Note: the PDK is modified. The flow below ran on IHP SG13G2 with a modified .lib file, in which the cells' delays, pin capacitances and power were randomly rescaled. The results are therefore not those of the original IHP SG13G2. The other PDK files (.lef, .gds, wire RC) are unchanged.

[src/rtl/adc_word_packer.sv]
// -----------------------------------------------------------------------------
// adc_word_packer
//
// Capture stage in front of the FX3 streaming write path. ADC samples are
// zero-extended into 16-bit lanes and packed two per 32-bit word (first
// sample in bits[15:0], second in bits[31:16]). The most recently completed
// word is kept in a one-word hold register so that, when a packet is closed
// early (capture disabled or idle timeout), that word can still be tagged as
// the packet end before it is written to the output FIFO. Words then wait in
// a first-word-fall-through FIFO for the consumer.
//
// Packets close after PKT_WORDS words, after TIMEOUT idle cycles with a word
// pending, or when enable falls.
//
// Handshake: the output is strict valid/ready. word_valid is high whenever
// the FIFO holds a word; word_data/word_last describe that head word in the
// same cycle. A word transfers on a rising clk edge where word_valid and
// word_ready are both high; word_valid never depends on word_ready. The input
// side has no back-pressure: adc_valid transfers one sample per high cycle.
//
// Ports
//   clk             in   1         system clock, rising edge
//   reset_from_fx3  in   1         asynchronous active-low reset
//   enable          in   1         capture enable
//   adc_data        in   SAMPLE_W  ADC sample
//   adc_valid       in   1         sample strobe, one sample per high cycle
//   word_data       out  32        packed word at FIFO head (0 when empty)
//   word_valid      out  1         FIFO non-empty
//   word_ready      in   1         consumer accepts head word
//   word_last       out  1         head word ends a packet
//   overflow        out  1         sticky: a word or sample was dropped
//   state_dbg       out  2         FSM state (0 idle, 1 run, 2 flush)
// -----------------------------------------------------------------------------
module adc_word_packer #(
    parameter int SAMPLE_W   = 14,
    parameter int FIFO_DEPTH = 16,
    parameter int PKT_WORDS  = 256,
    parameter int TIMEOUT    = 1024
) (
    input  logic                clk,
    input  logic                reset_from_fx3,
    input  logic                enable,
    input  logic [SAMPLE_W-1:0] adc_data,
    input  logic                adc_valid,
    output logic [31:0]         word_data,
    output logic                word_valid,
    input  logic                word_ready,
    output logic                word_last,
    output logic                overflow,
    output logic [1:0]          state_dbg
);

    localparam int AW = $clog2(FIFO_DEPTH);
    localparam int CW = $clog2(PKT_WORDS);
    localparam int IW = $clog2(TIMEOUT);

    typedef enum logic [1:0] {
        S_IDLE  = 2'd0,
        S_RUN   = 2'd1,
        S_FLUSH = 2'd2
    } state_t;

    // ------------------------------------------------------------------
    // Registers
    // ------------------------------------------------------------------
    state_t         state_q, state_d;
    logic           flush_step_q, flush_step_d;
    logic [15:0]    half_q, half_d;
    logic           half_valid_q, half_valid_d;
    logic [31:0]    hold_q, hold_d;
    logic           hold_valid_q, hold_valid_d;
    logic [CW-1:0]  pkt_cnt_q, pkt_cnt_d;
    logic [IW-1:0]  idle_cnt_q, idle_cnt_d;
    logic           overflow_q, overflow_d;

    // FIFO storage and pointers (one extra bit to tell full from empty)
    logic [32:0]    mem_q [FIFO_DEPTH];
    logic [AW:0]    wr_ptr_q;
    logic [AW:0]    rd_ptr_q;

    // ------------------------------------------------------------------
    // FIFO status
    // ------------------------------------------------------------------
    logic        fifo_empty;
    logic        fifo_full;
    logic        pop;
    logic        can_push;
    logic [32:0] head;

    assign fifo_empty = (wr_ptr_q == rd_ptr_q);
    assign fifo_full  = (wr_ptr_q[AW] != rd_ptr_q[AW]) &&
                        (wr_ptr_q[AW-1:0] == rd_ptr_q[AW-1:0]);
    assign pop        = !fifo_empty && word_ready;
    // A pop in the same cycle frees the slot, so a full FIFO still accepts.
    assign can_push   = !fifo_full || pop;
    assign head       = mem_q[rd_ptr_q[AW-1:0]];

    assign word_valid = !fifo_empty;
    assign word_data  = fifo_empty ? 32'h0 : head[31:0];
    assign word_last  = fifo_empty ? 1'b0  : head[32];
    assign overflow   = overflow_q;
    assign state_dbg  = state_q;

    // ------------------------------------------------------------------
    // Sample lane: zero-extend to 16 bits
    // ------------------------------------------------------------------
    logic [15:0] lane;
    always_comb begin
        lane = '0;
        lane[SAMPLE_W-1:0] = adc_data;
    end

    // ------------------------------------------------------------------
    // Next-state logic
    // ------------------------------------------------------------------
    logic        push_en;
    logic [31:0] push_data;
    logic        push_last;
    logic        pkt_is_last;
    logic        timeout_hit;

    assign pkt_is_last = (pkt_cnt_q == CW'(PKT_WORDS - 1));
    assign timeout_hit = hold_valid_q && (idle_cnt_q == IW'(TIMEOUT - 1));

    always_comb begin
        state_d      = state_q;
        flush_step_d = flush_step_q;
        half_d       = half_q;
        half_valid_d = half_valid_q;
        hold_d       = hold_q;
        hold_valid_d = hold_valid_q;
        pkt_cnt_d    = pkt_cnt_q;
        idle_cnt_d   = idle_cnt_q;
        overflow_d   = overflow_q;
        push_en      = 1'b0;
        push_data    = hold_q;
        push_last    = 1'b0;

        case (state_q)
            S_IDLE: begin
                if (enable) begin
                    state_d      = S_RUN;
                    overflow_d   = 1'b0;
                    pkt_cnt_d    = '0;
                    idle_cnt_d   = '0;
                    half_valid_d = 1'b0;
                    hold_valid_d = 1'b0;
                end
            end

            S_RUN: begin
                if (adc_valid) begin
                    idle_cnt_d = '0;
                    if (!half_valid_q) begin
                        half_d       = lane;
                        half_valid_d = 1'b1;
                    end else begin
                        half_valid_d = 1'b0;
                        // Completed word: the previous word leaves hold for
                        // the FIFO, the new one takes its place.
                        if (hold_valid_q) begin
                            if (can_push) begin
                                push_en   = 1'b1;
                                push_last = pkt_is_last;
                                pkt_cnt_d = pkt_is_last ? '0 : pkt_cnt_q + 1'b1;
                            end else begin
                                overflow_d = 1'b1;
                            end
                        end
                        hold_d       = {lane, half_q};
                        hold_valid_d = 1'b1;
                    end
                end else if (hold_valid_q && !timeout_hit) begin
                    idle_cnt_d = idle_cnt_q + 1'b1;
                end

                if (!enable || (!adc_valid && timeout_hit)) begin
                    state_d      = S_FLUSH;
                    flush_step_d = 1'b0;
                end
            end

            S_FLUSH: begin
                if (adc_valid) begin
                    overflow_d = 1'b1;
                end

                if (!flush_step_q) begin
                    // Step 0: turn a pending lower half into a word.
                    if (half_valid_q) begin
                        if (!hold_valid_q) begin
                            hold_d       = {16'h0, half_q};
                            hold_valid_d = 1'b1;
                            half_valid_d = 1'b0;
                            flush_step_d = 1'b1;
                        end else if (can_push) begin
                            push_en      = 1'b1;
                            push_last    = pkt_is_last;
                            pkt_cnt_d    = pkt_is_last ? '0 : pkt_cnt_q + 1'b1;
                            hold_d       = {16'h0, half_q};
                            hold_valid_d = 1'b1;
                            half_valid_d = 1'b0;
                            flush_step_d = 1'b1;
                        end
                        // else: FIFO full, wait here; flush pushes never drop.
                    end else if (hold_valid_q) begin
                        flush_step_d = 1'b1;
                    end else begin
                        state_d    = enable ? S_RUN : S_IDLE;
                        idle_cnt_d = '0;
                    end
                end else begin
                    // Step 1: close the packet with the held word.
                    if (hold_valid_q) begin
                        if (can_push) begin
                            push_en      = 1'b1;
                            push_last    = 1'b1;
                            hold_valid_d = 1'b0;
                            pkt_cnt_d    = '0;
                            state_d      = enable ? S_RUN : S_IDLE;
                            idle_cnt_d   = '0;
                        end
                    end else begin
                        state_d    = enable ? S_RUN : S_IDLE;
                        idle_cnt_d = '0;
                    end
                end
            end

            default: begin
                state_d = S_IDLE;
            end
        endcase
    end

    // ------------------------------------------------------------------
    // State registers
    // ------------------------------------------------------------------
    always_ff @(posedge clk or negedge reset_from_fx3) begin
        if (!reset_from_fx3) begin
            state_q      <= S_IDLE;
            flush_step_q <= 1'b0;
            half_q       <= '0;
            half_valid_q <= 1'b0;
            hold_q       <= '0;
            hold_valid_q <= 1'b0;
            pkt_cnt_q    <= '0;
            idle_cnt_q   <= '0;
            overflow_q   <= 1'b0;
        end else begin
            state_q      <= state_d;
            flush_step_q <= flush_step_d;
            half_q       <= half_d;
            half_valid_q <= half_valid_d;
            hold_q       <= hold_d;
            hold_valid_q <= hold_valid_d;
            pkt_cnt_q    <= pkt_cnt_d;
            idle_cnt_q   <= idle_cnt_d;
            overflow_q   <= overflow_d;
        end
    end

    // ------------------------------------------------------------------
    // FIFO
    // ------------------------------------------------------------------
    always_ff @(posedge clk or negedge reset_from_fx3) begin
        if (!reset_from_fx3) begin
            wr_ptr_q <= '0;
            rd_ptr_q <= '0;
        end else begin
            if (push_en) begin
                wr_ptr_q <= wr_ptr_q + 1'b1;
            end
            if (pop) begin
                rd_ptr_q <= rd_ptr_q + 1'b1;
            end
        end
    end

    // Storage needs no reset: the pointers make stale entries invisible.
    always_ff @(posedge clk) begin
        if (push_en) begin
            mem_q[wr_ptr_q[AW-1:0]] <= {push_last, push_data};
        end
    end

endmodule
[config.mk]
export PLATFORM = ihp-sg13g2
export DESIGN_NAME = adc_word_packer
export DESIGN_NICKNAME = d
export VERILOG_FILES = /design/src/rtl/adc_word_packer.sv
export SDC_FILE = /design/constraint.sdc
export NUM_CORES = 1
export LEC_CHECK = 0
export BUFFER_PORTS_ARGS = -buffer_cell sg13g2_buf_1
export CAP_MARGIN = 5
export CORE_UTILIZATION = 50
export CTS_CLUSTER_SIZE = 7
export DETAILED_ROUTE_END_ITERATION = 16
export LIB_FILES = /design/modified/sg13g2_stdcell_typ_1p20V_25C.lib
export PLACE_DENSITY = 0.72
export SETUP_SLACK_MARGIN = 0.02
export SKIP_CTS_REPAIR_TIMING = 1
export SYNTH_ARGS = -nofsm -noshare
export SYNTH_HDL_FRONTEND = slang
export SYNTH_SLANG_ARGS = --single-unit
export TNS_END_PERCENT = 1
[constraint.sdc]
create_clock -name clk -period 1.1 [get_ports clk]
set_input_delay 0.165 -clock clk [delete_from_list [all_inputs] [get_ports clk]]
set_output_delay 0.165 -clock clk [all_outputs]
set_load 0.01 [all_outputs]
[ihp-sg13g2_excerpts/config.mk]
# Some lines of ihp-sg13g2/config.mk
# The design's config.mk overrides what is set with ?=.
export DONT_USE_CELLS += \
sg13g2_lgcp_1 \
sg13g2_sighold \
sg13g2_slgcp_1 \
sg13g2_dfrbp_2
export MIN_ROUTING_LAYER    ?= Metal2
export MAX_ROUTING_LAYER    ?= Metal5
[ihp-sg13g2_excerpts/tech.lef]
# Some lines of ihp-sg13g2/lef/sg13g2_tech.lef
LAYER Metal2
  TYPE ROUTING ;
  DIRECTION VERTICAL ;
  PITCH 0.48 ;
  WIDTH 0.20 ;
END Metal2
LAYER Metal3
  TYPE ROUTING ;
  DIRECTION HORIZONTAL ;
  PITCH 0.42 ;
  WIDTH 0.20 ;
END Metal3
LAYER Metal4
  TYPE ROUTING ;
  DIRECTION VERTICAL ;
  PITCH 0.48 ;
  WIDTH 0.20 ;
END Metal4
LAYER Metal5
  TYPE ROUTING ;
  DIRECTION HORIZONTAL ;
  PITCH 0.42 ;
  WIDTH 0.20 ;
END Metal5
# Some lines of ihp-sg13g2/lef/sg13g2_stdcell.lef
SITE CoreSite
  CLASS CORE ;
  SIZE 0.48 BY 3.78 ;
END CoreSite
[ihp-sg13g2_excerpts/setRC.tcl]
# Some lines of ihp-sg13g2/setRC.tcl
# Resistance in kohm and capacitance in pF, per um of wire. Final timing uses extracted values instead.
set_layer_rc -layer Metal2 -resistance 2.53519E-03 -capacitance 1.69121E-04
set_layer_rc -layer Metal3 -resistance 1.54329E-03 -capacitance 1.82832E-04
set_layer_rc -layer Metal4 -resistance 6.31424E-04 -capacitance 1.66454E-04
set_layer_rc -layer Metal5 -resistance 6.84051E-04 -capacitance 8.57431E-05
set_wire_rc -signal -resistance 2.07259E-03 -capacitance 1.73072E-04
set_wire_rc -clock -resistance 2.48603E-03 -capacitance 1.44812E-04
[ihp-sg13g2_excerpts/modified/cells.lib]
/* Modified .lib (not the original IHP SG13G2 values) */
/* An excerpt, not the whole library; the values are the modified ones that the flow read. It holds,
   for a selection of cell families, the type with the most instances after synthesis (run 1). Some
   cells of the worst setup path after layout (run 1) are included. Delay tables are given for some
   arcs of that path, cut to the rows and columns near its slews and loads. Where several tables fit
   an arc's edges, the slowest sets its delay; tables that set no delay on this path are left out.
   The other tables are samples, cut to their first index points. Other cells, attributes and tables
   are omitted. */
/* /design/modified/sg13g2_stdcell_typ_1p20V_25C.lib (modified) */
library (sg13g2_stdcell_typ_1p20V_25C) {
  delay_model : table_lookup;
  capacitive_load_unit (1,pf);
  leakage_power_unit : "1pW";
  time_unit : "1ns";
  voltage_unit : "1V";
  nom_voltage : 1.2;
  power_lut_template (POWER_7x7ds1) {
    variable_1 : input_transition_time;
    variable_2 : total_output_net_capacitance;
  }
  lu_table_template (TIMING_DELAY_7x7ds1) {
    variable_1 : input_net_transition;
    variable_2 : total_output_net_capacitance;
  }
  power_lut_template (passive_POWER_7x1ds1) {
    variable_1 : input_transition_time;
  }
  cell (sg13g2_a21oi_2) {
    area : 14.5152;
    pin (Y) {
      direction : "output";
      function : "!((A1*A2)+B1)";
      timing () {
        related_pin : "A1";
        timing_sense : negative_unate;
        timing_type : combinational;
        cell_fall (TIMING_DELAY_7x7ds1) {
          index_1 ("0.0966, 0.174, 0.3294");
          index_2 ("0.001, 0.0468, 0.078");
          values ( \
            "0.0554398, 0.152824, 0.209076", \
            "0.0701788, 0.184865, 0.244356", \
            "0.0904348, 0.235654, 0.304976" \
          );
        }
      }
    }
    pin (A1) {
      direction : "input";
      capacitance : 0.00581304;
      rise_capacitance : 0.00575811;
      fall_capacitance : 0.00586796;
    }
    pin (A2) {
      direction : "input";
      capacitance : 0.00608028;
      rise_capacitance : 0.00617136;
      fall_capacitance : 0.0059892;
    }
    pin (B1) {
      direction : "input";
      capacitance : 0.00564011;
      rise_capacitance : 0.00578165;
      fall_capacitance : 0.00549856;
    }
  }
  cell (sg13g2_a22oi_1) {
    area : 10.8486;
    cell_leakage_power : 298.56;
    pin (Y) {
      direction : "output";
      function : "!((A1*A2)+(B1*B2))";
    }
    pin (A1) {
      direction : "input";
      capacitance : 0.00310361;
      rise_capacitance : 0.00308057;
      fall_capacitance : 0.00312665;
    }
    pin (A2) {
      direction : "input";
      capacitance : 0.00309569;
      rise_capacitance : 0.00314706;
      fall_capacitance : 0.00304433;
    }
    pin (B1) {
      direction : "input";
      capacitance : 0.00303787;
      rise_capacitance : 0.00317505;
      fall_capacitance : 0.0029007;
    }
    pin (B2) {
      direction : "input";
      capacitance : 0.00301539;
      rise_capacitance : 0.00307879;
      fall_capacitance : 0.002952;
    }
  }
  cell (sg13g2_and2_1) {
    area : 9.072;
    cell_leakage_power : 275.22;
    pin (X) {
      direction : "output";
      function : "(A*B)";
      timing () {
        related_pin : "A";
        timing_sense : positive_unate;
        timing_type : combinational;
        cell_rise (TIMING_DELAY_7x7ds1) {
          index_1 ("0.0186, 0.0966");
          index_2 ("0.001, 0.0234, 0.039");
          values ( \
            "0.0477342, 0.097259, 0.128725", \
            "0.0709108, 0.121136, 0.152548" \
          );
        }
      }
    }
    pin (A) {
      direction : "input";
      capacitance : 0.00211032;
      rise_capacitance : 0.00211183;
      fall_capacitance : 0.00210881;
    }
    pin (B) {
      direction : "input";
      capacitance : 0.00210498;
      rise_capacitance : 0.00214928;
      fall_capacitance : 0.00206067;
    }
  }
  cell (sg13g2_buf_1) {
    area : 7.2576;
    cell_leakage_power : 135.69;
    pin (X) {
      direction : "output";
      function : "A";
      internal_power () {
        related_pin : "A";
        rise_power (POWER_7x7ds1) {
          index_1 ("0.0186, 0.0966");
          index_2 ("0.001, 0.0234, 0.039");
          values ( \
            "0.0098288, 0.010534, 0.0105159", \
            "0.00936205, 0.00994007, 0.0100722" \
          );
        }
      }
    }
    pin (A) {
      direction : "input";
      capacitance : 0.00208232;
      rise_capacitance : 0.00210931;
      fall_capacitance : 0.00205533;
    }
  }
  cell (sg13g2_buf_4) {
    area : 14.5152;
    pin (X) {
      direction : "output";
      function : "A";
      timing () {
        related_pin : "A";
        timing_sense : positive_unate;
        timing_type : combinational;
        cell_fall (TIMING_DELAY_7x7ds1) {
          index_1 ("0.0186, 0.0966, 0.174");
          index_2 ("0.001, 0.0936");
          values ( \
            "0.0418379, 0.0848528", \
            "0.0668962, 0.110587", \
            "0.0834317, 0.12852" \
          );
        }
      }
    }
    pin (A) {
      direction : "input";
      capacitance : 0.00340598;
      rise_capacitance : 0.00355046;
      fall_capacitance : 0.0032615;
    }
  }
  cell (sg13g2_buf_8) {
    area : 23.5872;
    pin (X) {
      direction : "output";
      function : "A";
      timing () {
        related_pin : "A";
        timing_sense : positive_unate;
        timing_type : combinational;
        cell_rise (TIMING_DELAY_7x7ds1) {
          index_1 ("0.0186, 0.0966");
          index_2 ("0.001, 0.1872");
          values ( \
            "0.0374332, 0.0862364", \
            "0.0627646, 0.112356" \
          );
        }
      }
    }
    pin (A) {
      direction : "input";
      capacitance : 0.00788052;
      rise_capacitance : 0.00801214;
      fall_capacitance : 0.0077489;
    }
  }
  cell (sg13g2_dfrbpq_1) {
    area : 48.9888;
    cell_leakage_power : 1225.24;
    pin (Q) {
      direction : "output";
      function : "IQ";
    }
    pin (CLK) {
      direction : "input";
      capacitance : 0.00221574;
      rise_capacitance : 0.00237548;
      fall_capacitance : 0.00202938;
      internal_power () {
        rise_power (passive_POWER_7x1ds1) {
          index_1 ("0.0186, 0.0966");
          values ( \
            "0.0124829, 0.0120464" \
          );
        }
      }
    }
    pin (D) {
      direction : "input";
      capacitance : 0.0011357;
      rise_capacitance : 0.00112762;
      fall_capacitance : 0.00114378;
    }
    pin (RESET_B) {
      direction : "input";
      capacitance : 0.00406933;
      rise_capacitance : 0.00407727;
      fall_capacitance : 0.0040627;
    }
    ff (IQ,IQN) {
      clear : "RESET_B'";
      clocked_on : "CLK";
      next_state : "D";
    }
  }
  cell (sg13g2_dfrbpq_2) {
    area : 50.8032;
    pin (Q) {
      direction : "output";
      function : "IQ";
      timing () {
        related_pin : "CLK";
        timing_sense : non_unate;
        timing_type : rising_edge;
        cell_rise (TIMING_DELAY_7x7ds1) {
          index_1 ("0.0186, 0.0966");
          index_2 ("0.001, 0.0468, 0.078");
          values ( \
            "0.147382, 0.210536, 0.248868", \
            "0.180425, 0.243571, 0.281874" \
          );
        }
      }
    }
    pin (CLK) {
      direction : "input";
      capacitance : 0.00222325;
      rise_capacitance : 0.00238326;
      fall_capacitance : 0.00203657;
    }
    pin (D) {
      direction : "input";
      capacitance : 0.00113862;
      rise_capacitance : 0.00113066;
      fall_capacitance : 0.00114659;
    }
    pin (RESET_B) {
      direction : "input";
      capacitance : 0.00410458;
      rise_capacitance : 0.00411286;
      fall_capacitance : 0.00409767;
    }
    ff (IQ,IQN) {
      clear : "RESET_B'";
      clocked_on : "CLK";
      next_state : "D";
    }
  }
  cell (sg13g2_inv_1) {
    area : 5.4432;
    cell_leakage_power : 78.124;
    pin (Y) {
      direction : "output";
      function : "!(A)";
      timing () {
        related_pin : "A";
        timing_sense : negative_unate;
        timing_type : combinational;
        cell_rise (TIMING_DELAY_7x7ds1) {
          index_1 ("0.0186, 0.0966, 0.174");
          index_2 ("0.001, 0.0234, 0.039");
          values ( \
            "0.0146009, 0.0602768, 0.0909773", \
            "0.0282817, 0.0904391, 0.122363", \
            "0.0351161, 0.114331, 0.149978" \
          );
        }
      }
    }
    pin (A) {
      direction : "input";
      capacitance : 0.00220794;
      rise_capacitance : 0.00224778;
      fall_capacitance : 0.0021681;
    }
  }
  cell (sg13g2_mux2_1) {
    area : 18.144;
    cell_leakage_power : 357.192;
    pin (X) {
      direction : "output";
      function : "(!S*A0)+(S*A1)";
      internal_power () {
        related_pin : "S";
        rise_power (POWER_7x7ds1) {
          index_1 ("0.0186, 0.0966, 0.174");
          index_2 ("0.001, 0.0234, 0.039");
          values ( \
            "0.017972, 0.0187256, 0.01878", \
            "0.0177912, 0.0185065, 0.0186222", \
            "0.0177294, 0.0183046, 0.0184265" \
          );
        }
      }
    }
    pin (A0) {
      direction : "input";
      capacitance : 0.0030308;
      rise_capacitance : 0.00307708;
      fall_capacitance : 0.00298451;
    }
    pin (A1) {
      direction : "input";
      capacitance : 0.00314422;
      rise_capacitance : 0.00319032;
      fall_capacitance : 0.00309813;
    }
    pin (S) {
      direction : "input";
      capacitance : 0.00550484;
      rise_capacitance : 0.00555528;
      fall_capacitance : 0.00545439;
    }
  }
  cell (sg13g2_mux4_1) {
    area : 38.1024;
    pin (X) {
      direction : "output";
      function : "(A0*(!S0*!S1))+(A1*(S0*!S1))+(A2*(!S0*S1))+(A3*(S0*S1))";
      timing () {
        related_pin : "S0";
        timing_sense : negative_unate;
        timing_type : combinational;
        when : "(A2 * !A3 * S1)";
        cell_fall (TIMING_DELAY_7x7ds1) {
          index_1 ("0.0186, 0.0966, 0.174");
          index_2 ("0.001, 0.0234");
          values ( \
            "0.138333, 0.195803", \
            "0.166444, 0.223814", \
            "0.184376, 0.241684" \
          );
        }
      }
    }
    pin (A0) {
      direction : "input";
      capacitance : 0.00303282;
      rise_capacitance : 0.00308021;
      fall_capacitance : 0.00298542;
    }
    pin (A1) {
      direction : "input";
      capacitance : 0.00300812;
      rise_capacitance : 0.0030526;
      fall_capacitance : 0.00296364;
    }
    pin (A2) {
      direction : "input";
      capacitance : 0.00303134;
      rise_capacitance : 0.00307685;
      fall_capacitance : 0.00298584;
    }
    pin (A3) {
      direction : "input";
      capacitance : 0.00309866;
      rise_capacitance : 0.0031429;
      fall_capacitance : 0.00305442;
    }
    pin (S0) {
      direction : "input";
      capacitance : 0.00899117;
      rise_capacitance : 0.0107154;
      fall_capacitance : 0.00726692;
    }
    pin (S1) {
      direction : "input";
      capacitance : 0.00546967;
      rise_capacitance : 0.0055299;
      fall_capacitance : 0.00540945;
    }
  }
  cell (sg13g2_nand3_1) {
    area : 9.072;
    cell_leakage_power : 149.086;
    pin (Y) {
      direction : "output";
      function : "!(A*B*C)";
      timing () {
        related_pin : "A";
        timing_sense : negative_unate;
        timing_type : combinational;
        cell_rise (TIMING_DELAY_7x7ds1) {
          index_1 ("0.0186, 0.0966");
          index_2 ("0.001, 0.0234");
          values ( \
            "0.0197263, 0.0688281", \
            "0.0379565, 0.101923" \
          );
        }
      }
    }
    pin (A) {
      direction : "input";
      capacitance : 0.00293737;
      rise_capacitance : 0.00297405;
      fall_capacitance : 0.00290068;
    }
    pin (B) {
      direction : "input";
      capacitance : 0.00306968;
      rise_capacitance : 0.00317721;
      fall_capacitance : 0.00296215;
    }
    pin (C) {
      direction : "input";
      capacitance : 0.00303875;
      rise_capacitance : 0.00316226;
      fall_capacitance : 0.00291525;
    }
  }
  cell (sg13g2_nor2_1) {
    area : 7.2576;
    cell_leakage_power : 169.164;
    pin (Y) {
      direction : "output";
      function : "!(A+B)";
      timing () {
        related_pin : "A";
        timing_sense : negative_unate;
        timing_type : combinational;
        cell_rise (TIMING_DELAY_7x7ds1) {
          index_1 ("0.0186, 0.0966");
          index_2 ("0.001, 0.0234");
          values ( \
            "0.0411089, 0.169459", \
            "0.0642984, 0.199959" \
          );
        }
      }
    }
    pin (A) {
      direction : "input";
      capacitance : 0.00243254;
      rise_capacitance : 0.00240974;
      fall_capacitance : 0.00245534;
    }
    pin (B) {
      direction : "input";
      capacitance : 0.00233525;
      rise_capacitance : 0.00239422;
      fall_capacitance : 0.00227627;
    }
  }
  cell (sg13g2_o21ai_1) {
    area : 9.072;
    cell_leakage_power : 274.809;
    pin (Y) {
      direction : "output";
      function : "!((A1+A2)*B1)";
      timing () {
        related_pin : "A1";
        timing_sense : negative_unate;
        timing_type : combinational;
        cell_rise (TIMING_DELAY_7x7ds1) {
          index_1 ("0.0186, 0.0966, 0.174");
          index_2 ("0.001, 0.0234, 0.039");
          values ( \
            "0.0461206, 0.154303, 0.228379", \
            "0.0657903, 0.176662, 0.250934", \
            "0.07858, 0.195798, 0.270341" \
          );
        }
      }
    }
    pin (A1) {
      direction : "input";
      capacitance : 0.00316926;
      rise_capacitance : 0.00325633;
      fall_capacitance : 0.00308218;
    }
    pin (A2) {
      direction : "input";
      capacitance : 0.00314016;
      rise_capacitance : 0.00331589;
      fall_capacitance : 0.00296444;
    }
    pin (B1) {
      direction : "input";
      capacitance : 0.00301705;
      rise_capacitance : 0.00310164;
      fall_capacitance : 0.00293246;
    }
  }
  cell (sg13g2_or2_1) {
    area : 9.072;
    cell_leakage_power : 143.619;
    pin (X) {
      direction : "output";
      function : "(A+B)";
      timing () {
        related_pin : "A";
        timing_sense : positive_unate;
        timing_type : combinational;
        cell_rise (TIMING_DELAY_7x7ds1) {
          index_1 ("0.0186, 0.0966");
          index_2 ("0.001, 0.0234");
          values ( \
            "0.037202, 0.0807451", \
            "0.0617301, 0.105618" \
          );
        }
      }
    }
    pin (A) {
      direction : "input";
      capacitance : 0.00199969;
      rise_capacitance : 0.00199203;
      fall_capacitance : 0.00200733;
    }
    pin (B) {
      direction : "input";
      capacitance : 0.00186067;
      rise_capacitance : 0.00190266;
      fall_capacitance : 0.00181867;
    }
  }
  cell (sg13g2_tiehi) {
    area : 7.2576;
    cell_leakage_power : 74.3246;
    pin (L_HI) {
      direction : "output";
      function : "1";
    }
  }
  cell (sg13g2_xnor2_1) {
    area : 14.5152;
    cell_leakage_power : 264.883;
    pin (Y) {
      direction : "output";
      function : "!(A^B)";
      timing () {
        related_pin : "A";
        timing_sense : non_unate;
        timing_type : combinational;
        cell_rise (TIMING_DELAY_7x7ds1) {
          index_1 ("0.0186, 0.0966");
          index_2 ("0.001, 0.0234, 0.039");
          values ( \
            "0.0495005, 0.169638, 0.251476", \
            "0.0745634, 0.198911, 0.28108" \
          );
        }
      }
    }
    pin (A) {
      direction : "input";
      capacitance : 0.00444121;
      rise_capacitance : 0.00446743;
      fall_capacitance : 0.00441499;
    }
    pin (B) {
      direction : "input";
      capacitance : 0.00401976;
      rise_capacitance : 0.00403659;
      fall_capacitance : 0.00400294;
    }
  }
}
Results with the modified .lib:
Word-level counts from Yosys, hierarchy flattened
Memories as Yosys holds them, arrays and structs flattened.
Index checks and enable logic that the tools add are counted.
- register bits: 80
- memory bits (writable): 528
- input bits: 19
- output and inout bits: 37
- logic and storage cells: 138
- memories kept: 1
- memory list (memory ; depth ; width ; read ports ; clocked after memory_dff ; wr ports ; line ; RTL):
    mem_q ; 16 ; 33 ; 1 ; 0 ; 1 ; 77 ; logic [32:0] mem_q [FIFO_DEPTH];
- $add $sub $neg: 4
- eq/ne operators: 22
- muxes and demuxes: 75
- bitwise logic cells: 1
- reduce and logical (&&, ||, !) cells: 24
- operators with widths (cell ; count):
    $mux 32 ; 7
    $mux 10 ; 8
    $mux 8 ; 9
    $pmux 32 s2 ; 1
    $mux 1 ; 34
    $pmux 10 s3 ; 1
    $pmux 8 s3 ; 1
    $ne 2x2->1 const B ; 9
    $ne 3x3->1 const B ; 6
    $mux 2 ; 7
    $reduce_and 6->1 ; 2
    $add 10x1->10 const B ; 1
    $add 5x1->5 const B ; 2
    $eq 10x10->1 const B ; 1
    $reduce_and 5->1 ; 2
    $pmux 1 s3 ; 3
    $add 8x1->8 const B ; 1
    $eq 8x8->1 const B ; 1
    $reduce_and 7->1 ; 1
    $pmux 1 s2 ; 3
    $pmux 2 s3 ; 1
    $reduce_and 3->1 ; 2
    $eq 5x5->1 ; 1
    $logic_and 1x1->1 ; 5
    other kinds (12) ; 17

Logic depth before layout (Yosys ltp)
Gate-level depths: netlist (run 1).
- depth in word-level cells: 11
- gate-level depth with buffers: 12
- depth with buffers taken out: 6

Worst setup path before layout (run 1)
No wires, ideal clock.
- kind: reg2reg
- start: register wr_ptr_q[2]
- end: memory mem_q[12][20]
- setup time: 101 ps
- data arrival time: 1043 ps
- data required time: 999 ps
- path slack: -44 ps
- cell stages (with the launch flop): 13
- buffers on the path: 7
- period minus slack after synthesis: 1144 ps
- cell sequence: dfrbpq_1 -> buf_16 -> xor2_1 -> nor4_2 -> buf_4 -> a221oi_1 -> buf_4 -> buf_16 -> nand4_1 -> buf_4 -> buf_16 -> buf_16 -> mux2_1
- word-level cells in the longest chain between the ends: 11
- elaborated cells between the ends (all ways): 15
- those cells by class: eq/ne (2); mux (8); reduce/logical (5)
- ends and longest elaborated chain (what ; line ; RTL):
    from (decl) ; 78 ; logic [AW:0] wr_ptr_q;
    from (signal assigned) ; 272 ; wr_ptr_q <= wr_ptr_q + 1'b1;
    $eq 5x5->1 or $eq 4x4->1 (tied branches) ; 90, 92 ;
    $logic_not 1->1 or $logic_and 1x1->1 (tied branches) ; 93, 91 ;
    $logic_and 1x1->1 or $logic_not 1->1 (tied branches) ; 93, 95 ;
    $logic_or 1x1->1 ; 95 ; assign can_push = !fifo_full || pop;
    $mux 1 ; 162, 196, 215 ;
    $mux 1 ; 191, 214 ;
    $mux 1 ; 190 ; if (half_valid_q) begin
    $mux 1, on equally long branches ; 188, 152 ;
    $pmux 1 s2 ; 139 ; case (state_q)
    $mux 1 ; 282 ; if (push_en) begin
    $mux 1 (implied by the code) ; 283 ; mem_q[wr_ptr_q[AW-1:0]] <= {push_last, push_data};
    to (decl) ; 77 ;
Parallel ways exist; a longest one is shown, timed or not.

Final worst setup path (run 1)
- start: register rd_ptr_q[0]
- end: output port word_data[20]
- word-level cells in the longest chain between the ends: 2
- elaborated cells between the ends (all ways): 3
- those cells by class: eq/ne (1); mux (1); memory (1)
- ends and longest elaborated chain (what ; line ; RTL):
    from (decl) ; 79 ; logic [AW:0] rd_ptr_q;
    from (signal assigned) ; 275 ; rd_ptr_q <= rd_ptr_q + 1'b1;
    $mem_v2 16x33 or $eq 5x5->1 (tied branches) ; - ;
    $mux 32 (*) ; 99 ; assign word_data = fifo_empty ? 32'h0 : head[31:0];
    to (decl) ; 45 ; output logic [31:0] word_data,
Every way passes the cells marked *; elsewhere a longest branch is shown, timed or not.

The excerpt's cells in the synthesized netlist (run 1)
- cells by type (cell ; count ; total area (µm²)):
    dfrbpq_1 ; 540 ; 26454.0
    mux2_1 ; 496 ; 8999.4
    buf_1 ; 149 ; 1081.4
    mux4_1 ; 116 ; 4419.9
    a22oi_1 ; 68 ; 737.7
    buf_8 ; 36 ; 849.1
    nand3_1 ; 28 ; 254.0
    and2_1 ; 24 ; 217.7
    nor2_1 ; 22 ; 159.7
    buf_4 ; 20 ; 290.3
    o21ai_1 ; 18 ; 163.3
    inv_1 ; 17 ; 92.5
    xnor2_1 ; 10 ; 145.2
    or2_1 ; 3 ; 27.2
    tiehi ; 1 ; 7.3
    other types (19) ; 173 ; 1961.4
    total ; 1721 ; 45860.0

Worst setup path after layout (run 1), arc by arc
With extracted wires. A load is pins plus wire; the timer also models wire resistance, so a delay can differ from the table's value at that load.
- kind: reg2out
- launch clock arrival: 0.1973 ns
- arcs (cell ; arc ; edge in and out ; wire delay to the input (ns) ; slew at the input (ns) ; load (pF) ; cell delay (ns)):
    dfrbpq_2 ; CLK to Q ; rise to rise ; 0.0000 ; 0.0138 ; 0.0141 ; 0.1634
    buf_8 ; A to X ; rise to rise ; 0.0001 ; 0.0370 ; 0.0857 ; 0.0644
    buf_2 ; A to X ; rise to rise ; 0.0024 ; 0.0370 ; 0.0511 ; 0.0945
    mux4_1 ; S0 to X ; rise to fall ; 0.0004 ; 0.0742 ; 0.0080 ; 0.1764
    a22oi_1 ; B2 to Y ; fall to rise ; 0.0001 ; 0.0370 ; 0.0137 ; 0.1142
    a21oi_2 ; A1 to Y ; rise to fall ; 0.0003 ; 0.1315 ; 0.0165 ; 0.0975
    buf_4 ; A to X ; fall to fall ; 0.0005 ; 0.0702 ; 0.0085 ; 0.0619
    buf_1 ; A to X ; fall to fall ; 0.0002 ; 0.0157 ; 0.0123 ; 0.0531
- data arrival time: 1.0268 ns
- data required time: 0.9350 ns
- path slack: -0.0918 ns

Results with the modified .lib:
==> results of run 1 <==
[kinds of logic (layout without fill, tap and decap cells)]
family / count (synthesis) / count (layout) / synth area share (%)
DFF: 540 / 540 / 57.7
other: 2 / 468 / 0.0317
AOI/OAI and AO/OA: 158 / 158 / 3.64
and+or+nand+nor: 151 / 151 / 3.04
buffers and inverters: 242 / 521 / 5.84
xor gates and xnor gates: 16 / 16 / 0.506
muxes: 612 / 612 / 29.3
[layout by cell type, fill, tap and decap left out, types with 4 or more instances in the layout]
cell type | Yosys | layout
tiehi | 1 | 464
nand2b_1 | 10 | 9
a221oi_1 | 5 | 5
dfrbpq_2 | 0 | 4
xor2_1 | 6 | 6
nand3_1 | 28 | 28
a21oi_1 | 43 | 29
nand2_1 | 19 | 19
a21oi_2 | 0 | 14
xnor2_1 | 10 | 10
mux2_1 | 496 | 496
nor2_1 | 22 | 20
buf_16 | 5 | 107
buf_2 | 15 | 74
and2_1 | 24 | 22
o21ai_1 | 18 | 18
tielo | 1 | 4
buf_8 | 36 | 77
nand4_1 | 9 | 9
dfrbpq_1 | 540 | 536
a22oi_1 | 68 | 68
inv_1 | 17 | 15
nor2b_1 | 12 | 10
mux4_1 | 116 | 116
buf_4 | 20 | 64
a21o_1 | 24 | 24
buf_1 | 149 | 181
nor3_1 | 10 | 10
[flip-flops by register name (all words and copies together), names as in the netlist, 2 cells and up]
name        count
hold_q         28
rd_ptr_q        5
pkt_cnt_q       8
mem_q         464
state_dbg       2
idle_cnt_q     10
half_q         14
wr_ptr_q        5
[how the worst max path moves through the flow]
| stage | depth (start not counted) | startpoint | endpoint |
|---|---|---|---|
| floorplan | 12 | wr_ptr_q[0] | mem_q[12][20] |
| finish | 7 | rd_ptr_q[0] | word_data[20] |
| detailed placement | 9 | rd_ptr_q[3] | word_data[21] |
| global placement | 9 | rd_ptr_q[3] | word_data[21] |
| global route | 7 | rd_ptr_q[0] | word_data[20] |
| CTS | 9 | rd_ptr_q[3] | word_data[21] |
[cell type report]
cell class / instances / area, um^2 / share of cell area [%]
Clock buffer: 102 / 4440 / 7.87
Clock inverter: 1 / 10.9 / 0.0193
Inverter: 17 / 96.2 / 0.171
Multi-Input combinational cell: 937 / 16800 / 29.8
Sequential cell: 540 / 26500 / 46.9
Tie cell: 468 / 3400 / 6.03
Timing Repair Buffer: 401 / 5150 / 9.13
[through the flow]
stage | hold WS, ps | worst slack [ps] | utilization (%)
floorplan | 225 | -13.0 | -
global placement | 237 | -141 | 56.3
detailed placement | 242 | -135 | 56.3
CTS | 85.2 | -367 | 61.2
global route | 97.2 | -192 | 62.4
finish | 127 | -91.8 | 62.4
[metal layers]
layer,vias to the layer above,share of wire [%]
Metal5,-,0
Metal4,2,2.1
Metal3,248,45
Metal2,7195,53
Metal1,7859,-
[cell usage after synthesis, types with 3 or more instances]
cell type,instances
a21o_1,24
a21oi_1,43
a221oi_1,5
a22oi_1,68
and2_1,24
and3_1,3
buf_1,149
buf_16,5
buf_2,15
buf_4,20
buf_8,36
dfrbpq_1,540
inv_1,17
mux2_1,496
mux4_1,116
nand2_1,19
nand2b_1,10
nand3_1,28
nand4_1,9
nor2_1,22
nor2b_1,12
nor3_1,10
nor4_2,3
o21ai_1,18
or2_1,3
xnor2_1,10
xor2_1,6
[worst max-delay path, stage by stage, from the launching register on]
cell and delay [ps]:
dfrbpq_2 160, buf_8 60, buf_2 90, mux4_1 180, a22oi_1 110, a21oi_2 100
buf_4 60, buf_1 50
[where the power goes]
part	switching (mW)	total, mW	internal [mW]
clock network	5.54	27.7	22.2
logic	5.87	21.0	15.2
registers	1.32	34.8	33.5
==> metrics, run 1 <==
die area=roughly 0.11 mm^2; Req. time, crit path=approximately 940 ps; CTS tree=built; Most Used Layer, Global Route=Metal2; Final #Nets=around 2500; grt Metal2 use=23.3%; Taps Inserted=0; worst setup margin=-91.8 ps; vias in the first global route=16600; Critical Path Source Type=flop; Remaining DRCs=0; Skew-Pair Late Insertion Delay=approximately 200 ps; library cells used by synthesis=34; Syn-to-layout area delta=22.9%; Post-DP HPWL=about 62000 um; RR Startpoint=state_dbg[0]; VDD IR max=roughly 31000 uV; first-pass GRT wire length=approximately 130000 um; Metal3 Resource Use GR=~16%; die width=about 340 um; min Tclk post-route=1190 ps; Synth area leader=dfrbpq_1; Post-Syn Instances=~1700; failing checks=max-fanout violations, negative setup slack; Yosys top cell area share=about 58%; Initial Util=between 50% and 60%; fmax=0.839 GHz; setup_tns=-7690 ps; max cap viols=0; Seq/Total Area, Yosys=between 50% and 60%; maximum fanout along the worst path=7; worst clock skew=7.32 ps; WS Path Type=flop to output pin; share of layout cells above drive strength 1=~14%; total number of vias=between 15000 and 20000; Final Setup Violations=~330; TritonRoute pass-1 iters=4; Layout Cells excl Fill=2466; final WL=about 85000 um; crit path DAT=1030 ps; number of fillers in the final layout=4035; Post-Syn Area=around 0.046 mm^2; Min-Delay Path Class=input pin to flop; Static Leak=~3600 nW; CP Capture Type=output pin; antenna violations before repair=0; Core Area=around 0.09 mm^2; Syn Area/Cell=26.6 um^2; largest net degree at the start of global routing=17; Hold Startpoint=adc_data[0]; fin area=0.0564 mm^2; Max Transition Viols Final=0; area post-placement=around 0.05 mm^2; max-fanout violation count=1; Site Rows=around 80; total gr overflow=0; register bit total from synthesis=540; # IOs=between 50 and 60; Metal2 WL=44900 um; unrepaired setup endpoints after global routing=yes; placed cells=around 2400; Ys Warns=1; Pwr Total=83.6 mW; placer congestion estimate=0.491; Port Buffer Count=a little over 50; DRT iter0 DRCs=roughly 830; hold path depth=2; Routed Antenna Nets=0; final period utilization=108%; Hold EP=half_q[0]; status=complete, but fails checks; CTS buffer count=95; r2r setup slk=-60 ps; pwr/cell area=1480 mW/mm^2; Primary FF master, synth=dfrbpq_1; Metal3 wire length=about 38000 um; H-tree depth=4; Worst-Margin Slew=238 ps; worst r2r path cells=9; Sink Count=540; # diodes=0; gr usage total=about a tenth; Metal4 Usage GRT=less than 1%; endpoints failing hold=0; maximum root-to-sink buffer count=3; Synth area leaders=dfrbpq_1 (58%), mux2_1 (20%), mux4_1 (9.6%), buf_1 (2.4%), buf_8 (1.9%); DR WL Metal4=1810 um; WL/cell=34.3 um; Vias/cell=around 6.2; clk root buf=buf_16; R2R Path End=mem_q[14][27]; Rel. slew slack=about nine tenths; Worst-path clk slew=roughly 20 ps; die height=~340 um
(Power assumes the default switching activity.)
==> run 2: changes to the inputs <==
--- a/config.mk
+++ b/config.mk
@@ -7,11 +7,11 @@
 export LEC_CHECK = 0
 export BUFFER_PORTS_ARGS = -buffer_cell sg13g2_buf_1
 export CAP_MARGIN = 5
-export CORE_UTILIZATION = 50
+export CORE_UTILIZATION = 55
 export CTS_CLUSTER_SIZE = 7
 export DETAILED_ROUTE_END_ITERATION = 16
 export LIB_FILES = /design/modified/sg13g2_stdcell_typ_1p20V_25C.lib
-export PLACE_DENSITY = 0.72
+export PLACE_DENSITY = 0.78
 export SETUP_SLACK_MARGIN = 0.02
 export SKIP_CTS_REPAIR_TIMING = 1
 export SYNTH_ARGS = -nofsm -noshare
Results with the modified .lib:
==> run 2 against run 1 <==
  * The run still ends with max-fanout violations, negative setup slack unresolved
  * Non-clock buffer count down 3
  * Global-route usage rose by 0.76 points
  * Worst hold slack lost 5.9 ps
  * Via count rose by 1.4%
  * Critical path type unchanged
  * Clock skew up 1.5 ps
  * Count of clock-buffer cells in the layout unchanged
  * Total power decreased by 0.49%
  * Sequential power is essentially flat
  * Sequential cell count is the same
  * Combinational power about the same
  * Sequential share of layout area about the same
  * Clock power about the same
==> metrics, run 2 (synthesis gave the netlist of run 1 again) <==
max-fanout violation count=1 (unchanged); die area=0.105 mm^2 (-8.2%); Post-DP HPWL=62200 um (+0.31%); endpoints failing hold=0 (unchanged); Pwr Total=83.2 mW (-0.49%); final period utilization=113% (+5.1 points); Skew-Pair Late Insertion Delay=200 ps (about the same); WS Path Type=flop to output pin; crit path DAT=1080 ps (+50 ps); Vias/cell=6.30 (+1.5%); Top Family by Delay on Critical Path=buffers and inverters; total gr overflow=0 (unchanged); # diodes=0 (unchanged); Worst-path clk slew=20 ps (about the same); TritonRoute pass-1 iters=5 (+1); share of layout cells above drive strength 1=14.9% (+0.55 points); die width=324 um (-4.2%); H-tree depth=4 (unchanged); CP max-delay cell=mux4_1; Req. time, crit path=940 ps (about the same); Port Buffer Count=51 (unchanged); maximum root-to-sink buffer count=3 (unchanged); Critical Path Source Type=flop; max cap viols=0 (unchanged); commonest non-fill, non-tap cell in the layout=dfrbpq_1; vias in the first global route=16700 (+0.56%); Min-Delay Path Class=input pin to flop; unrepaired setup endpoints after global routing=yes; most frequent cells in the layout=dfrbpq_1 (538), mux2_1 (496), tiehi (464); gr usage total=10.5% (+0.76 points); Max stage delay on crit path=190 ps (about the same); Site Rows=76 (-3.8%); pwr/cell area=1480 mW/mm^2 (-0.47%); worst setup margin=-148 ps (-56.3 ps); Largest register FFs=464 (unchanged); Rel. slew slack=90.6% (+0.12 points); failing checks=max-fanout violations, negative setup slack; Max Transition Viols Final=0 (unchanged); CP Capture Type=output pin; Final #Nets=2476 (-0.12%); VDD IR max=24300 uV (-21%); grt Metal2 use=25.6% (+2.3 points); status=complete, but fails checks; WL/cell=34.6 um (+0.88%); antenna violations before repair=0 (unchanged); Syn-to-layout area delta=22.9% (about the same); largest net degree at the start of global routing=17 (unchanged); Routed Antenna Nets=0 (unchanged); CTS tree=built; maximum fanout along the worst path=7 (unchanged); final WL=85300 um (+0.75%); DRT iter0 DRCs=772 (-7.4%); total number of vias=15500 (+1.4%); Place WS=-113 ps (+22.4 ps); worst clock skew=8.79 ps (+1.47 ps); Static Leak=3090 nW (-15%); crit path cell chain=buf_2, buf_8, buf_8, buf_2, mux4_1, a22oi_1, a21oi_2, buf_2; Remaining DRCs=0 (unchanged); Worst-Margin Slew=235 ps (-2.94 ps); Most Used Layer, Global Route=Metal2; CP most frequent cell=buf_2; CTS buffer count=95 (unchanged); clk root buf=buf_16; Metal3 Resource Use GR=16.8% (+0.80 points); Final Setup Violations=493 (+51%); die height=324 um (-4.2%); min Tclk post-route=1250 ps (+56.3 ps); fmax=0.801 GHz (-4.5%); Worst Path Buf+Inv=5 (+1); Initial Util=55.3% (+4.6 points); Taps Inserted=0 (unchanged); placer congestion estimate=0.477 (-2.8%); Core Area=0.0829 mm^2 (-8.2%); first-pass GRT wire length=127000 um (about the same); Metal4 Usage GRT=0.297% (+0.082 points); Sink Count=540 (unchanged); # IOs=56 (unchanged); Core Util, Final=68.0% (+5.6 points)
[run 2: cell type report]
class                      count  area (um^2)
multi-input combinational    937        16800
clock buffer                 102         4440
fill                        3265        26500
tie                          468         3400
clock inverter                 1         10.9
sequential                   540        26500
timing repair buffer         398         5120
inverter                      17         98.0
[run 2: worst paths after layout]
| kind | startpoint | to | slack (ps) | cells past startpoint |
|---|---|---|---|---|
| worst max-delay path | rd_ptr_q[0] | word_data[0] | -150 | 8 |
| worst min-delay path | adc_data[2] | half_q[2] | 120 | 2 |
| worst max register to register | wr_ptr_q[3] | mem_q[5][11] | -140 | 10 |
| worst min register to register | rd_ptr_q[4] | rd_ptr_q[4] | 240 | 1 |
| max in group asynchronous | reset_from_fx3 | rd_ptr_q[3] | 590 | 3 |
| min in group asynchronous | reset_from_fx3 | hold_q[21] | 310 | 2 |
[run 2: per-layer routing]
metal   vias to the layer above  wire (um)
Metal1                     7837          -
Metal2                     7379      46200
Metal4                        5       2000
Metal3                      300      37100
Metal5                        -         31
[run 2: power by group]
part,internal (mW),switching [mW]
Sequential,33.5,1.32
Clock,22.2,5.46
Combinational,14.7,5.95
[run 2: metrics by stage]
step / cells / instance area, um^2 / TNS, ps / hold WS (ps)
after CTS: 2456 / 55500 / -22210 / 57.3
after floorplan: 2187 / 49200 / -380 / 225
final: 2463 / 56400 / -41750 / 121
after global placement: 2353 / 51100 / -5410 / 240
after detailed placement: 2353 / 51100 / -19770 / 240
after global routing: 2463 / 56400 / -58260 / 79.0
==> run 3: changes to the inputs <==
--- a/config.mk
+++ b/config.mk
@@ -7,14 +7,14 @@
 export LEC_CHECK = 0
 export BUFFER_PORTS_ARGS = -buffer_cell sg13g2_buf_1
 export CAP_MARGIN = 5
-export CORE_UTILIZATION = 55
+export CORE_UTILIZATION = 45
 export CTS_CLUSTER_SIZE = 7
 export DETAILED_ROUTE_END_ITERATION = 16
 export LIB_FILES = /design/modified/sg13g2_stdcell_typ_1p20V_25C.lib
-export PLACE_DENSITY = 0.78
+export PLACE_DENSITY = 0.65
 export SETUP_SLACK_MARGIN = 0.02
 export SKIP_CTS_REPAIR_TIMING = 1
 export SYNTH_ARGS = -nofsm -noshare
 export SYNTH_HDL_FRONTEND = slang
 export SYNTH_SLANG_ARGS = --single-unit
-export TNS_END_PERCENT = 1
+export TNS_END_PERCENT = 10
Results with the modified .lib:
==> run 3 against run 2 <==
  * The flow still finishes with violations (max-fanout violations, negative setup slack)
  * Worst hold slack improved by 12 ps
  * Combinational power about the same
  * Critical path depth grew 1
  * Clock skew up 1.3 ps
  * Total power about the same
  * Count of clock-buffer cells in the layout is 2 lower
  * Largest cell class unchanged
==> metrics, run 3 (synthesis gave the netlist of run 1 again) <==
gr usage total=8.93% (-1.5 points); R2R Path End=mem_q[14][10]; crit path DAT=1090 ps (about the same); max cap viols=0 (unchanged); Most Used Layer, Global Route=Metal2; max-fanout violation count=1 (unchanged); placed cells=2327 (-1.1%); Post-DP HPWL=63900 um (+2.7%); Remaining DRCs=0 (unchanged); Static Leak=4480 nW (+45%); die area=0.125 mm^2 (+20%); CP most frequent cell=buf_2; Worst-Margin Slew=319 ps (+84.4 ps); placer congestion estimate=0.476 (-0.23%); worst clock skew=10.1 ps (+1.30 ps); number of fillers in the final layout=4958 (+52%); share of layout cells above drive strength 1=14.7% (-0.14 points); area occupied by multi-input gates=0.0168 mm^2 (about the same); WS Path Type=flop to output pin; Metal3 Resource Use GR=15.4% (-1.4 points); Final Setup Violations=487 (-1.2%); status=complete, but fails checks; H-tree depth=4 (unchanged); DRT iter0 DRCs=699 (-9.5%); r2r setup slk=-130 ps (about the same); pwr/cell area=1470 mW/mm^2 (-0.41%); Port Buffer Count=51 (unchanged); Critical Path Source Type=flop; Core Util, Final=55.9% (-12 points); worst r2r path cells=12 (+2); Top Family by Delay on Critical Path=buffers and inverters; Worst-path clk slew=10 ps (about the same); Initial Util=45.3% (-10 points); final WL=86600 um (+1.5%); Sink Count=540 (unchanged); total gr overflow=0 (unchanged); Largest register FFs=464 (unchanged); unrepaired setup endpoints after global routing=yes; Layout Cells excl Fill=2459 (-0.16%); Routed Antenna Nets=0 (unchanged); Site Rows=84 (+11%); min Tclk post-route=1250 ps (+3.33 ps); Max stage delay on crit path=160 ps (-30 ps); die width=354 um (+9.4%); endpoints failing hold=0 (unchanged); maximum root-to-sink buffer count=3 (unchanged); Vias/cell=6.14 (-2.5%); Syn-to-layout area delta=23.4%; commonest non-fill, non-tap cell in the layout=dfrbpq_1; Max Transition Viols Final=0 (unchanged); grt Metal2 use=20.7% (-4.9 points); RR Startpoint=rd_ptr_q[2]; worst setup margin=-151 ps (-3.32 ps); failing checks=max-fanout violations, negative setup slack; Skew-Pair Late Insertion Delay=210 ps (about the same); first-pass GRT wire length=128000 um (+0.66%); TritonRoute pass-1 iters=5 (unchanged); Final #Nets=2474 (-0.081%); total number of vias=15100 (-2.7%); fmax=0.799 GHz (-0.27%); final period utilization=114% (+0.30 points); # IOs=56 (unchanged); CTS tree=built; Hold EP=half_q[4]; maximum fanout along the worst path=8 (+1); clk root buf=buf_16; CTS buffer count=95 (unchanged); vias in the first global route=16600 (-0.85%); # diodes=0 (unchanged); Min-Delay Path Class=input pin to flop; Register Area=0.0265 mm^2 (unchanged); CP Capture Type=output pin; hold path depth=2 (unchanged); largest net degree at the start of global routing=17 (unchanged); VDD IR max=45400 uV (+87%); Taps Inserted=0 (unchanged); antenna violations before repair=0 (unchanged); CP max-delay cell=dfrbpq_1; Core Area=0.101 mm^2 (+22%); crit path cell chain=buf_2, nor2b_2, buf_1, buf_2, buf_8, buf_2, a22oi_1, a21oi_2, buf_2; WL/cell=35.2 um (+1.7%); Rel. slew slack=87.3% (-3.4 points); Req. time, crit path=940 ps (about the same); Pwr Total=83.2 mW (about the same); most frequent cells in the layout=dfrbpq_1 (538), mux2_1 (496), tiehi (464); die height=354 um (+9.4%); Metal4 Usage GRT=0.0506% (-0.25 points); Worst Path Buf+Inv=6 (+1); Hold Startpoint=adc_data[4]
run 3: changes by cell type in the layout (fill, tap and decap cells not counted), sizes merged:
cell,before,now
buf,500,496
run 3: layout make-up:
type / instances / share of cell area (%)
multi-input cells: 937 / 29.7
clock buffers: 100 / 7.82
inverters: 17 / 0.164
repair buffers: 396 / 9.51
tie cells: 468 / 6.00
flip-flops and latches: 540 / 46.8
clock inverters: 1 / 0.0192
run 3: metal layers:
| layer | routed length [um] | share of wire, % |
|---|---|---|
| Metal2 | 44700 | 52 |
| Metal4 | 824 | 0.95 |
| Metal5 | 3 | 0.0035 |
| Metal3 | 41100 | 47 |
run 3: power by group:
| group | internal, mW | switching [mW] |
|---|---|---|
| Clock | 22.1 | 5.47 |
| Sequential | 33.5 | 1.13 |
| Combinational | 15.0 | 5.95 |
| Total | 70.6 | 12.6 |
run 3: how the worst max path moves through the flow:
| stage | start | endpoint | cells past startpoint |
|---|---|---|---|
| after floorplan | wr_ptr_q[0] | mem_q[12][20] | 12 |
| after global placement | wr_ptr_q[1] | mem_q[6][20] | 9 |
| after detailed placement | wr_ptr_q[3] | mem_q[14][6] | 9 |
| after CTS | rd_ptr_q[0] | word_data[25] | 9 |
| after global routing | rd_ptr_q[2] | word_data[7] | 9 |
| final | rd_ptr_q[2] | word_data[7] | 9 |
run 3: worst reg2reg max path: stages (launching register included):
cell and delay [ps]:
dfrbpq_1 160, xor2_1 140, nor4_2 70, buf_1 50
a221oi_1 160, buf_4 120, buf_8 50, nand4_1 60
buf_2 70, buf_8 60, buf_16 60, buf_8 50
mux2_1 90
run 3: through the flow:
stage	setup WS [ps]	area, um^2	setup TNS [ps]	hold slack, ps
2_1_floorplan	-13.0	49300	-309	225
3_3_place_gp	-94.8	50700	-13660	237
3_5_place_dp	-108	50700	-20760	238
4_1_cts	-369	55100	-25970	68.9
5_1_grt	-270	56600	-81050	62.3
6_report	-151	56600	-36130	133
